==> config.mk <==
export PLATFORM = ihp-sg13g2
export DESIGN_NAME = wb_commit_stage
export DESIGN_NICKNAME = d
export VERILOG_FILES = /design/src/rtl/wb_commit_stage.sv
export SDC_FILE = /design/constraint.sdc
export NUM_CORES = 1
export LEC_CHECK = 0
export BUFFER_PORTS_ARGS = -buffer_cell sg13g2_buf_2
export CAP_MARGIN = 10
export CORE_ASPECT_RATIO = 0.5
export CORE_MARGIN = 17
export CORE_UTILIZATION = 30
export CTS_CLUSTER_DIAMETER = 120
export CTS_CLUSTER_SIZE = 6
export DETAILED_ROUTE_END_ITERATION = 16
export GPL_TIMING_DRIVEN = 0
export PLACE_DENSITY = 0.57
export SYNTH_ARGS = -nofsm -noshare
export SYNTH_HDL_FRONTEND = slang
export SYNTH_SLANG_ARGS = --single-unit
export TNS_END_PERCENT = 50
==> constraint.sdc <==
create_clock -name clk -period 1.9 [get_ports clk]
set_clock_uncertainty 0.2 [all_clocks]
set_input_delay 0.19 -clock clk [delete_from_list [all_inputs] [get_ports clk]]
set_output_delay 0.19 -clock clk [all_outputs]
set_load 0.03 [all_outputs]
==> src/rtl/wb_commit_stage.sv <==
// wb_commit_stage
// Final pipeline stage: holds one instruction from MEM for a single cycle,
// drives the register-file write port and the trace-probe commit record,
// counts retired instructions and detects halt (ebreak / illegal) and hang
// (no retirement within WDOG cycles).
//
// state | meaning
// ------+--------------------------------------------------------------
// RUN   | normal operation, accepting instructions
// HALT  | ebreak retired or illegal instruction committed; terminal
// HANG  | watchdog expired without a retirement; terminal
module wb_commit_stage #(
  parameter logic [63:0] DEV_LO = 64'h0000_0000_a000_0000,
  parameter logic [63:0] DEV_HI = 64'h0000_0000_afff_ffff,
  parameter int unsigned WDOG   = 1024
) (
  input  logic        clk,
  input  logic        rst,
  input  logic        in_valid,
  output logic        in_ready,
  input  logic [31:0] in_inst,
  input  logic [63:0] in_dnpc,
  input  logic        in_mem_en,
  input  logic [63:0] in_mem_addr,
  input  logic        in_invalid,
  input  logic [4:0]  in_rd,
  input  logic        in_rd_wen,
  input  logic [63:0] in_rd_data,
  input  logic        flush,
  output logic        rf_wen,
  output logic [4:0]  rf_waddr,
  output logic [63:0] rf_wdata,
  output logic [31:0] commit_inst,
  output logic [63:0] commit_dnpc,
  output logic        commit_kill,
  output logic        commit_invalid,
  output logic        commit_device,
  output logic        commit_en,
  output logic        halt,
  output logic        hang,
  output logic [63:0] instret
);

  localparam logic [31:0] EBREAK = 32'h0010_0073;
  localparam int unsigned WD_W = (WDOG > 1) ? $clog2(WDOG) : 1;
  localparam logic [WD_W-1:0] WD_LAST = WD_W'(WDOG - 1);

  typedef enum logic [1:0] {RUN, HALT, HANG} state_t;

  state_t          state;
  logic [WD_W-1:0] wdog_cnt;
  logic            accept;
  logic            retire;
  logic            halt_cond;
  logic            hang_cond;
  logic            load;
  logic            dev_hit;

  assign in_ready = (state == RUN);
  assign halt     = (state == HALT);
  assign hang     = (state == HANG);

  assign accept  = in_valid && in_ready;
  assign retire  = commit_en && !commit_kill && !commit_invalid;
  assign dev_hit = in_mem_en && (in_mem_addr >= DEV_LO) && (in_mem_addr <= DEV_HI);

  // Halt takes priority over hang; both are evaluated on the held entry.
  assign halt_cond = (state == RUN) && commit_en && !commit_kill &&
                     (commit_invalid || (commit_inst == EBREAK));
  assign hang_cond = (state == RUN) && !retire && (wdog_cnt == WD_LAST);

  // An instruction accepted on the edge that leaves RUN is dropped, so no
  // commit record ever appears while halted or hung.
  assign load = accept && !halt_cond && !hang_cond;

  // Pipeline register: commit record and register-file write port.
  always_ff @(posedge clk) begin
    if (rst) begin
      commit_en      <= 1'b0;
      commit_kill    <= 1'b0;
      commit_invalid <= 1'b0;
      commit_device  <= 1'b0;
      commit_inst    <= '0;
      commit_dnpc    <= '0;
      rf_wen         <= 1'b0;
      rf_waddr       <= '0;
      rf_wdata       <= '0;
    end else begin
      commit_en      <= load;
      commit_kill    <= load && flush;
      commit_invalid <= load && in_invalid;
      commit_device  <= load && dev_hit;
      rf_wen         <= load && !flush && !in_invalid && in_rd_wen && (in_rd != 5'd0);
      if (load) begin
        commit_inst <= in_inst;
        commit_dnpc <= in_dnpc;
        rf_waddr    <= in_rd;
        rf_wdata    <= in_rd_data;
      end
    end
  end

  // Run/halt/hang FSM with retirement counter and watchdog.
  always_ff @(posedge clk) begin
    if (rst) begin
      state    <= RUN;
      instret  <= '0;
      wdog_cnt <= '0;
    end else begin
      case (state)
        RUN: begin
          if (retire) begin
            instret  <= instret + 64'd1;
            wdog_cnt <= '0;
          end else begin
            wdog_cnt <= wdog_cnt + WD_W'(1);
          end
          if (halt_cond) begin
            state <= HALT;
          end else if (hang_cond) begin
            state <= HANG;
          end
        end
        HALT:    state <= HALT;
        HANG:    state <= HANG;
        default: state <= RUN;
      endcase
    end
  end

endmodule

==> metrics.cfg, run 1 <==
[status]
status=complete, no violations

[sta]
setup_ws_ps=60.01
slew_viol_final=0
fmax_mhz=543.5
tightestPinTransition_ps=358.2
fanout_violations=0
fin_crit_ps=1840
timing.hold.ws_ps=120.4
relSlewSlack_pct=85.71
fin_crit_sh_pct=96.84
rsz0062_at_grt=true
hold_violations=0
setup-violations-final=0

[synthesis]
synth_cells=1235
seq_area_frac_synth_pct=52.23
synth_comb_area_leader=simple AND/OR/NAND/NOR gates
ys_top_cells_by_area=dfrbpq_1 52%, mux2_1 15%, nor2b_1 14%
syn_area_mm2=0.02307
yosys.area_share.simple_pct=24.83
synth.most_common_cell=nor2b_1
synth_cell_types=31
ys_top_cells_by_count=356 x nor2b_1, 246 x dfrbpq_1, 193 x mux2_1
muxShareOfSynthArea_pct=15.18
yosys_warnings=1
yosys.area_share.xor_xnor_pct=2.076
yosysTopAreaCell=dfrbpq_1
ys.flop_type=dfrbpq_1
synth-compound-area-share_pct=1.117
avgSynthCellArea_um2=18.68
yosysTopAreaCellShare_pct=52.23
ys_ff_latch=246

[floorplanning]
top_level_ports=473
dieArea_mm2=0.09806
initial_core_util_pct=30.56
die_x_um=426.2
core_area_mm2=0.07551
tap_cells=0
die_h_um=230.1
rows=51

[critical_path]
crit_path_max_fanout=1
end_kind=flip-flop
critical_path_required_ps=1830
start_kind=primary input
crit_type=primary input to flip-flop
worstPathArrival_ps=1770

[detailed_routing]
drc_errors=0
drt_first_pass_iters=5
dr_wl_metal4_um=2241
ant_nets=0
viasPerCell=5.149
wire_per_inst_um=29.63
drtIter0Drc=748
routed-via-count=11550
dr_wl_metal3_um=21400
top_layer_used=Metal4
wl_metal2_um=42830
wl_um=66470

[layout]
final_cells=2243
drive_above_1_share_pct=26.48
area_growth_pct=53.04
antenna_cells=0
nets=2474

[clock_network]
cts_num_sinks=246
h-tree-depth=3
clock_latency_ps=280
cts_tree=done
clk_pin_slew_ps=20
cts_buffers=50
clockBufferDepth=3
root_buffer=buf_16

[place]
dpl.hpwl_um=51910
gp_congestion=0.4740
dp.cells=1998
place_ws_ps=-431.6
place.port_buffers=443

[global_routing]
grt_first_pass_wirelength_um=92920
grt_max_degree=9
grt_pass1_vias=11810
gr-total-overflow=0
grt_util_all_layers_pct=8.446
antenna_found_initial=0

[power_and_ir_drop]
peakVddDrop_uv=10800
power.density_mw_per_mm2=430.7
p_leak_nw=2779

[flow_run]
drv_cap=0

[hold_path]
hold_path_class=flip-flop to flip-flop

-- cell families after synthesis --
group	Yosys count
flip-flops	246
multiplexers	193
XOR/XNOR	33
AND/OR/NAND/NOR	614
buffers and inverters	120
AO/OA/AOI/OAI	28
other	1
-- per-stage QoR --
stage	instance area [um2]	TNS, ps	utilization, %	total power, mW
3_5_place_dp	29410	-45380	38.95	8.745
3_3_place_gp	28870	-13.10	38.23	8.694
6_report	35310	0	46.76	15.21
5_1_grt	35310	-160.0	46.76	15.62
4_1_cts	35050	0	46.41	15.28
2_1_floorplan	24850	0	-	8.209
-- area by class of cell --
| type | instances | area (um2) |
|---|---|---|
| fillers | 4414 | 40200 |
| clock buffers | 57 | 2586 |
| repair buffers | 707 | 7738 |
| plain buffers | 93 | 919.9 |
| tie cells | 246 | 1785 |
| inverters | 26 | 141.5 |
| flip-flops and latches | 246 | 12070 |
| multi-input cells | 868 | 10070 |
-- flip-flops by register name, indices dropped and copies added (netlist names) --
signal,flops
commit_inst,32
rf_waddr,5
rf_wen,1
commit_en,1
commit_kill,1
commit_dnpc,64
instret,64
state,2
rf_wdata,64
wdog_cnt,10
commit_device,1
commit_invalid,1
-- what timing repair did --
item | 4_1_cts | 5_1_grt
hold endpoints to repair | 169 | 0
hold buffers | 175 | 0
endpoints found under the setup margin | 183 | 139
resized for setup | 36 | 34
pin swaps | 7 | 9
setup buffers | 5 | 9
-- worst max-delay path, stage by stage --
cell and delay [ps]:
dlygate4sd3_1 360, buf_2 70, nor4_1 140, dlygate4sd3_1 430, nand3_1 70, dlygate4sd3_1 390
nor4_1 120
-- cell usage in the layout, fill, tap and decap left out, types with 11 or more instances in the layout --
cell / instances
nor3_2: 13
buf_16: 58
inv_1: 26
dfrbpq_1: 238
o21ai_1: 16
xor2_1: 19
xnor2_1: 14
buf_8: 11
nor3_1: 11
nor2_1: 82
buf_1: 123
buf_4: 29
mux2_1: 193
nand2_1: 26
dlygate4sd3_1: 175
nor2b_1: 355
nand3_1: 21
nor4_1: 19
tiehi: 246
buf_2: 461
nand4_1: 28
-- final timing paths --
kind | start | endpoint | slack [ps] | cells after the start
setup / recovery | in_mem_addr[62] | commit_device | 60 | 7
setup reg to reg | instret[19] | instret[51] | 110 | 8
hold reg to reg | instret[21] | instret[21] | 120 | 2
hold / removal | instret[21] | instret[21] | 120 | 2
-- layer usage --
layer | GRT usage, % | vias to the layer above
Metal1 | - | 6075
Metal4 | 0.3760 | 0
Metal5 | 0 | -
Metal3 | 10.36 | 222
Metal2 | 24.91 | 5252
-- power breakdown --
part	switching, mW	internal (mW)
clock	1.89	4.35
combinational	0.739	0.847
sequential	0.0813	7.30
No activity file was read; power rests on OpenSTA's default activity.
==> run 2, diff against run 1 <==
Settings changed: BUFFER_PORTS_ARGS -buffer_cell sg13g2_buf_2 to -buffer_cell sg13g2_buf_4, REMOVE_ABC_BUFFERS from default to 1.
Clock period 1.9 ns to 2.1 ns, I/O delays scaled along.
==> run 2 against run 1 <==
Effect of this change: combinational power is 4% lower; clock-buffer cell count stayed put; highest routed layer unchanged; non-clock buffer count is 54 lower; sequential share of layout area is 1.5 points lower; largest power group unchanged; largest cell class unchanged; register-to-register slack worse by 20 ps; design area is 4.4% higher.
==> metrics.cfg, run 2 (synthesis results as in run 1) <==
[power_and_ir_drop]
clkPwrFrac_pct=40.7
power.density_mw_per_mm2=375.2
peakVddDrop_uv=6327
p_sw_mw=2.410
internal-power_mw=11.42
switching_share_pct=17.42
p_comb_share_pct=11.0
p_leak_nw=2733
p_seq_share_pct=48.3

[sta]
setup_ws_ps=91.29
setup-violations-final=0
fin_crit_ps=2009
slew_viol_final=0
fanout_violations=0
relSlewSlack_pct=85.58
hold_violations=0
timing.hold.ws_ps=121.6
rsz0062_at_grt=true
fin_crit_sh_pct=95.65
fmax_mhz=497.8
tightestPinTransition_ps=361.5

[clock_network]
clock_latency_ps=270
clk_pin_slew_ps=20
root_buffer=buf_16
cts_buffers=50
cts_num_sinks=246
h-tree-depth=3
cts_tree=done
clockBufferDepth=3

[layout]
mostFrequentLayoutCells=452 x buf_4, 356 x nor2b_1, 246 x dfrbpq_1, 246 x tiehi, 193 x mux2_1
reg.largest.list=commit_dnpc: 64 flops, instret: 64 flops, rf_wdata: 64 flops
final_common_cell=buf_4
final_cell_area_mm2=0.03688
n_fill_cell=4325
antenna_cells=0
final_util_pct=48.84
drive_above_1_share_pct=25.08
area_growth_pct=59.83
nets=2420

[critical_path]
rr_worst_depth=10
slowest_stage=dfrbpq_1
crit_start=commit_inst[15]
rr_endpoint=rf_wdata[15]
cp_slowest_stage_delay_ps=190
cp_common_cell=buf_2
worstPathArrival_ps=1960
start_kind=flip-flop
crit_type=flip-flop to flip-flop
end_kind=flip-flop
r2r-start=commit_inst[15]
crit_path_max_fanout=8
rrSetupSlack_ps=90
crit_chain=nor4_2 -> nand4_1 -> nor4_2 -> buf_2 -> a21oi_2 -> buf_2 -> buf_1 -> buf_1 -> buf_2 -> mux2_1
critical_path_required_ps=2050

[hold_path]
hold_path_class=flip-flop to flip-flop
whs_path_depth=2
min_from=wdog_cnt[9]
holdPathEnd=wdog_cnt[9]

[detailed_routing]
ant_nets=0
viasPerCell=4.988
drc_errors=0
routed-via-count=10920
wl_um=61990
drtIter0Drc=659
wire_per_inst_um=28.32
drt_first_pass_iters=5

[floorplanning]
dieArea_mm2=0.09806
top_level_ports=473
rows=51
die_h_um=230.1
core_area_mm2=0.07551
die_x_um=426.2
tap_cells=0
initial_core_util_pct=30.56

[global_routing]
grt_util_all_layers_pct=7.988
grt_first_pass_wirelength_um=89080
grt_max_degree=9
antenna_found_initial=0
grt_pass1_vias=11530
gr-total-overflow=0

[status]
status=complete, no violations

[place]
placed_area_mm2=0.03126
gp_congestion=0.4734
place_ws_ps=-281.5
place.port_buffers=444
dpl.hpwl_um=49670

[flow_run]
drv_cap=0

-- run 2: worst max-delay path: cells and delay by family, from the launching register on --
| family | cells | cell delay, ps |
|---|---|---|
| buf+inv | 5 | 730 |
| simple gates | 3 | 500 |
| flops | 1 | 190 |
| mux | 1 | 170 |
| compound gates | 1 | 110 |
-- run 2: through the flow --
stage	total power [mW]	std cells	TNS [ps]
detailed placement	8.032	1950	-17360
finish	13.83	2189	0
global route	14.25	2189	-119.5
floorplan	7.639	1386	-817440
CTS	13.96	2184	-0.1839
global placement	8.487	1830	-1366890
-- run 2: power by group through the flow --
stage | registers [mW] | logic, mW | clock network (mW)
after floorplan | 6.89 | 0.748 | 0
after global placement | 6.72 | 1.77 | 0
final | 6.68 | 1.53 | 5.63
after CTS | 6.68 | 1.53 | 5.75
after global routing | 6.70 | 1.62 | 5.94
after detailed placement | 6.73 | 1.31 | 0
-- run 2: layer usage --
metal | up-vias | GRT usage (%) | wire (um)
Metal1 | 5954 | - | -
Metal2 | 4823 | 23.77 | 41000
Metal3 | 141 | 9.814 | 19670
Metal4 | 0 | 0.1194 | 1322
Metal5 | - | 0 | 0
-- run 2: worst max-delay path by stage --
| stage | slack [ps] | endpoint | depth (start not counted) |
|---|---|---|---|
| finish | 90 | rf_wdata[15] | 10 |
| global route | -30 | rf_wdata[14] | 10 |
| CTS | -0.2 | rf_wdata[57] | 9 |
| detailed placement | -280 | instret[56] | 7 |
| global placement | -8020 | commit_dnpc[12] | 5 |
| floorplan | -4790 | commit_dnpc[0] | 5 |
-- run 2: repair_timing --
item	4_1_cts	5_1_grt
hold buffers	173	0
endpoints found under the setup margin	161	158
endpoints found under the hold margin	169	0
pin swaps	2	2
setup buffers	4	6
resized for setup	15	22
-- run 2: layout make-up --
class                      count  area (um2)  area share (%)
clock buffer                  57        2586           7.011
inverter                      26       141.5          0.3838
multi-input combinational    868       10020           27.18
sequential                   246       12050           32.68
tie                          246        1785           4.842
timing repair buffer         746       10290           27.90
==> run 3, diff against run 2 <==
Settings changed: ABC_AREA from default to 1, PLACE_DENSITY 0.57 to 0.58.
==> run 3 against run 2 <==
Effect of this change: combinational power is 7% higher; worst hold slack worse by 83 ps; non-clock buffer count is 5 higher; core utilization is 4.6 points higher; largest cell class unchanged; critical endpoint is now rf_wdata[4].
==> metrics.cfg, run 3 <==
[power_and_ir_drop]
p_leak_nw=2263
clkPwrFrac_pct=40.2
peakVddDrop_uv=6522
finalPower_mw=14.00
p_comb_share_pct=11.6
switching_share_pct=18.42
p_seq_share_pct=48.2
internal-power_mw=11.42
power.density_mw_per_mm2=393.5
p_sw_mw=2.579

[global_routing]
gr-total-overflow=0
antenna_found_initial=0
grt_util_all_layers_pct=9.134
grt_first_pass_wirelength_um=90690
grt_max_degree=9
grt_pass1_vias=11440

[clock_network]
clk_pin_slew_ps=20
root_buffer=buf_16
clockBufferDepth=3
cts_buffers=50
h-tree-depth=3
cts_num_sinks=246
cts_tree=done
clock_latency_ps=270

[floorplanning]
die_x_um=401.1
tap_cells=0
die_h_um=217.5
top_level_ports=473
core_area_mm2=0.06654
initial_core_util_pct=30.37
dieArea_mm2=0.08725
rows=48

[detailed_routing]
dr_wl_metal4_um=1879
viasPerCell=5.099
routed-via-count=11450
drc_errors=0
dr_wl_metal3_um=19790
ant_nets=0
drtIter0Drc=585
drt_first_pass_iters=4
wl_um=62450
wl_metal2_um=40780
wire_per_inst_um=27.81

[sta]
fin_crit_ps=2023
fanout_violations=0
relSlewSlack_pct=84.54
tightestPinTransition_ps=387.7
rsz0062_at_grt=true
slew_viol_final=0
fmax_mhz=494.4
setup_tns_ps=0
setup-violations-final=0
timing.hold.ws_ps=38.87
hold_violations=0
fin_crit_sh_pct=96.31
setup_ws_ps=77.48

[layout]
mostFrequentLayoutCells=447 x buf_4, 319 x nor2_1, 246 x tiehi, 242 x dfrbpq_1, 218 x nor3_1
reg.largest.list=commit_dnpc: 64 flops, instret: 64 flops, rf_wdata: 64 flops
final_cell_area_mm2=0.03559
final_cells=2246
final_util_pct=53.48
area_growth_pct=76.07
final_common_cell=buf_4
antenna_cells=0
nets=2477
drive_above_1_share_pct=30.63

[synthesis]
synth.most_common_cell=nor2_1
ys_top_cells_by_area=dfrbpq_1 60%, nor2_1 14%, nor3_1 10%
yosysTopAreaCellShare_pct=59.63
avgSynthCellArea_um2=16.07
synth_cells=1258
seq_area_frac_synth_pct=59.63
syn_area_mm2=0.02021
ys_top_cells_by_count=396 x nor2_1, 246 x dfrbpq_1, 223 x nor3_1
ys.flop_type=dfrbpq_1
ys_ff_latch=246
yosysTopAreaCell=dfrbpq_1
yosys_warnings=1
synth_cell_types=29

[critical_path]
end_kind=flip-flop
worstPathArrival_ps=1970
rrSetupSlack_ps=80
critical_path_required_ps=2050
start_kind=flip-flop
crit_type=flip-flop to flip-flop
crit_path_max_fanout=8

[flow_run]
drv_cap=0

[place]
place_ws_ps=-797.6
dpl.hpwl_um=49040
placed_area_mm2=0.02867
dp.cells=1982
place.port_buffers=444
gp_congestion=0.4609

[hold_path]
hold_path_class=primary input to flip-flop

[status]
status=complete, no violations

run 3: changes by cell type after synthesis, sizes merged, moves of 14 or more:
cell	change
xor2	-19
a21oi	+34
xnor2	-14
nor3	+206
nor2b	-334
nand4	-16
inv	+54
nand2	+49
nor2	+326
buf	-29
mux2	-193
nor4	-15
run 3: cell families (layout without fill, tap and decap cells):
logic type	count (synthesis)	count (layout)	synth area share, %
AOI/OAI and AO/OA	68	68	3.106
DFF	246	246	59.63
other	1	246	0.03591
and+or+nand+nor	798	798	32.63
buffers and inverters	145	888	4.596
run 3: path summary, 6_finish.rpt:
| check | start | endpoint | cells after the start |
|---|---|---|---|
| setup / recovery | commit_inst[20] | rf_wdata[4] | 17 |
| setup reg to reg | commit_inst[20] | rf_wdata[4] | 17 |
| hold reg to reg | instret[31] | instret[31] | 2 |
| hold / removal | in_mem_addr[40] | commit_device | 5 |
run 3: routing by layer:
layer   part of all wire (%)  vias to the layer above  global-route usage (%)
Metal1                     -                     6020                       -
Metal2                    65                     5215                   27.03
Metal3                    32                      217                   11.03
Metal4                   3.0                        0                  0.1298
Metal5                     0                        -                       0
run 3: timing repair:
item / 4_1_cts / 5_1_grt
pin swaps: 6 / 11
hold buffers: 175 / 0
setup buffers: 28 / 22
hold endpoints to repair: 169 / 0
endpoints found under the setup margin: 172 / 179
resized for setup: 65 / 159
run 3: critical path: stages, from the launching register on:
cell and delay [ps]:
dfrbpq_2 190, inv_2 30, nor4_2 160, nand4_1 210
o21ai_1 180, buf_1 120, nand2_2 60, nand2_2 100
buf_8 110, buf_16 70, buf_16 70, inv_16 30
buf_16 70, buf_16 70, buf_16 70, buf_16 80
nor2_2 60, nor3_2 30
run 3: final cells by class:
class,count,area (um2)
clock buffers,57,2586
fillers,3654,30950
inverters,80,471.7
multi-input cells,866,7601
flip-flops and latches,246,12060
tie cells,246,1785
repair buffers,751,11080
run 3: power groups by stage:
| stage | registers [mW] | clock network, mW | logic [mW] |
|---|---|---|---|
| after floorplan | 6.98 | 0 | 0.374 |
| after global placement | 6.77 | 0 | 1.40 |
| after detailed placement | 6.78 | 0 | 1.24 |
| after CTS | 6.74 | 5.71 | 1.50 |
| after global routing | 6.77 | 5.88 | 1.74 |
| final | 6.75 | 5.63 | 1.63 |
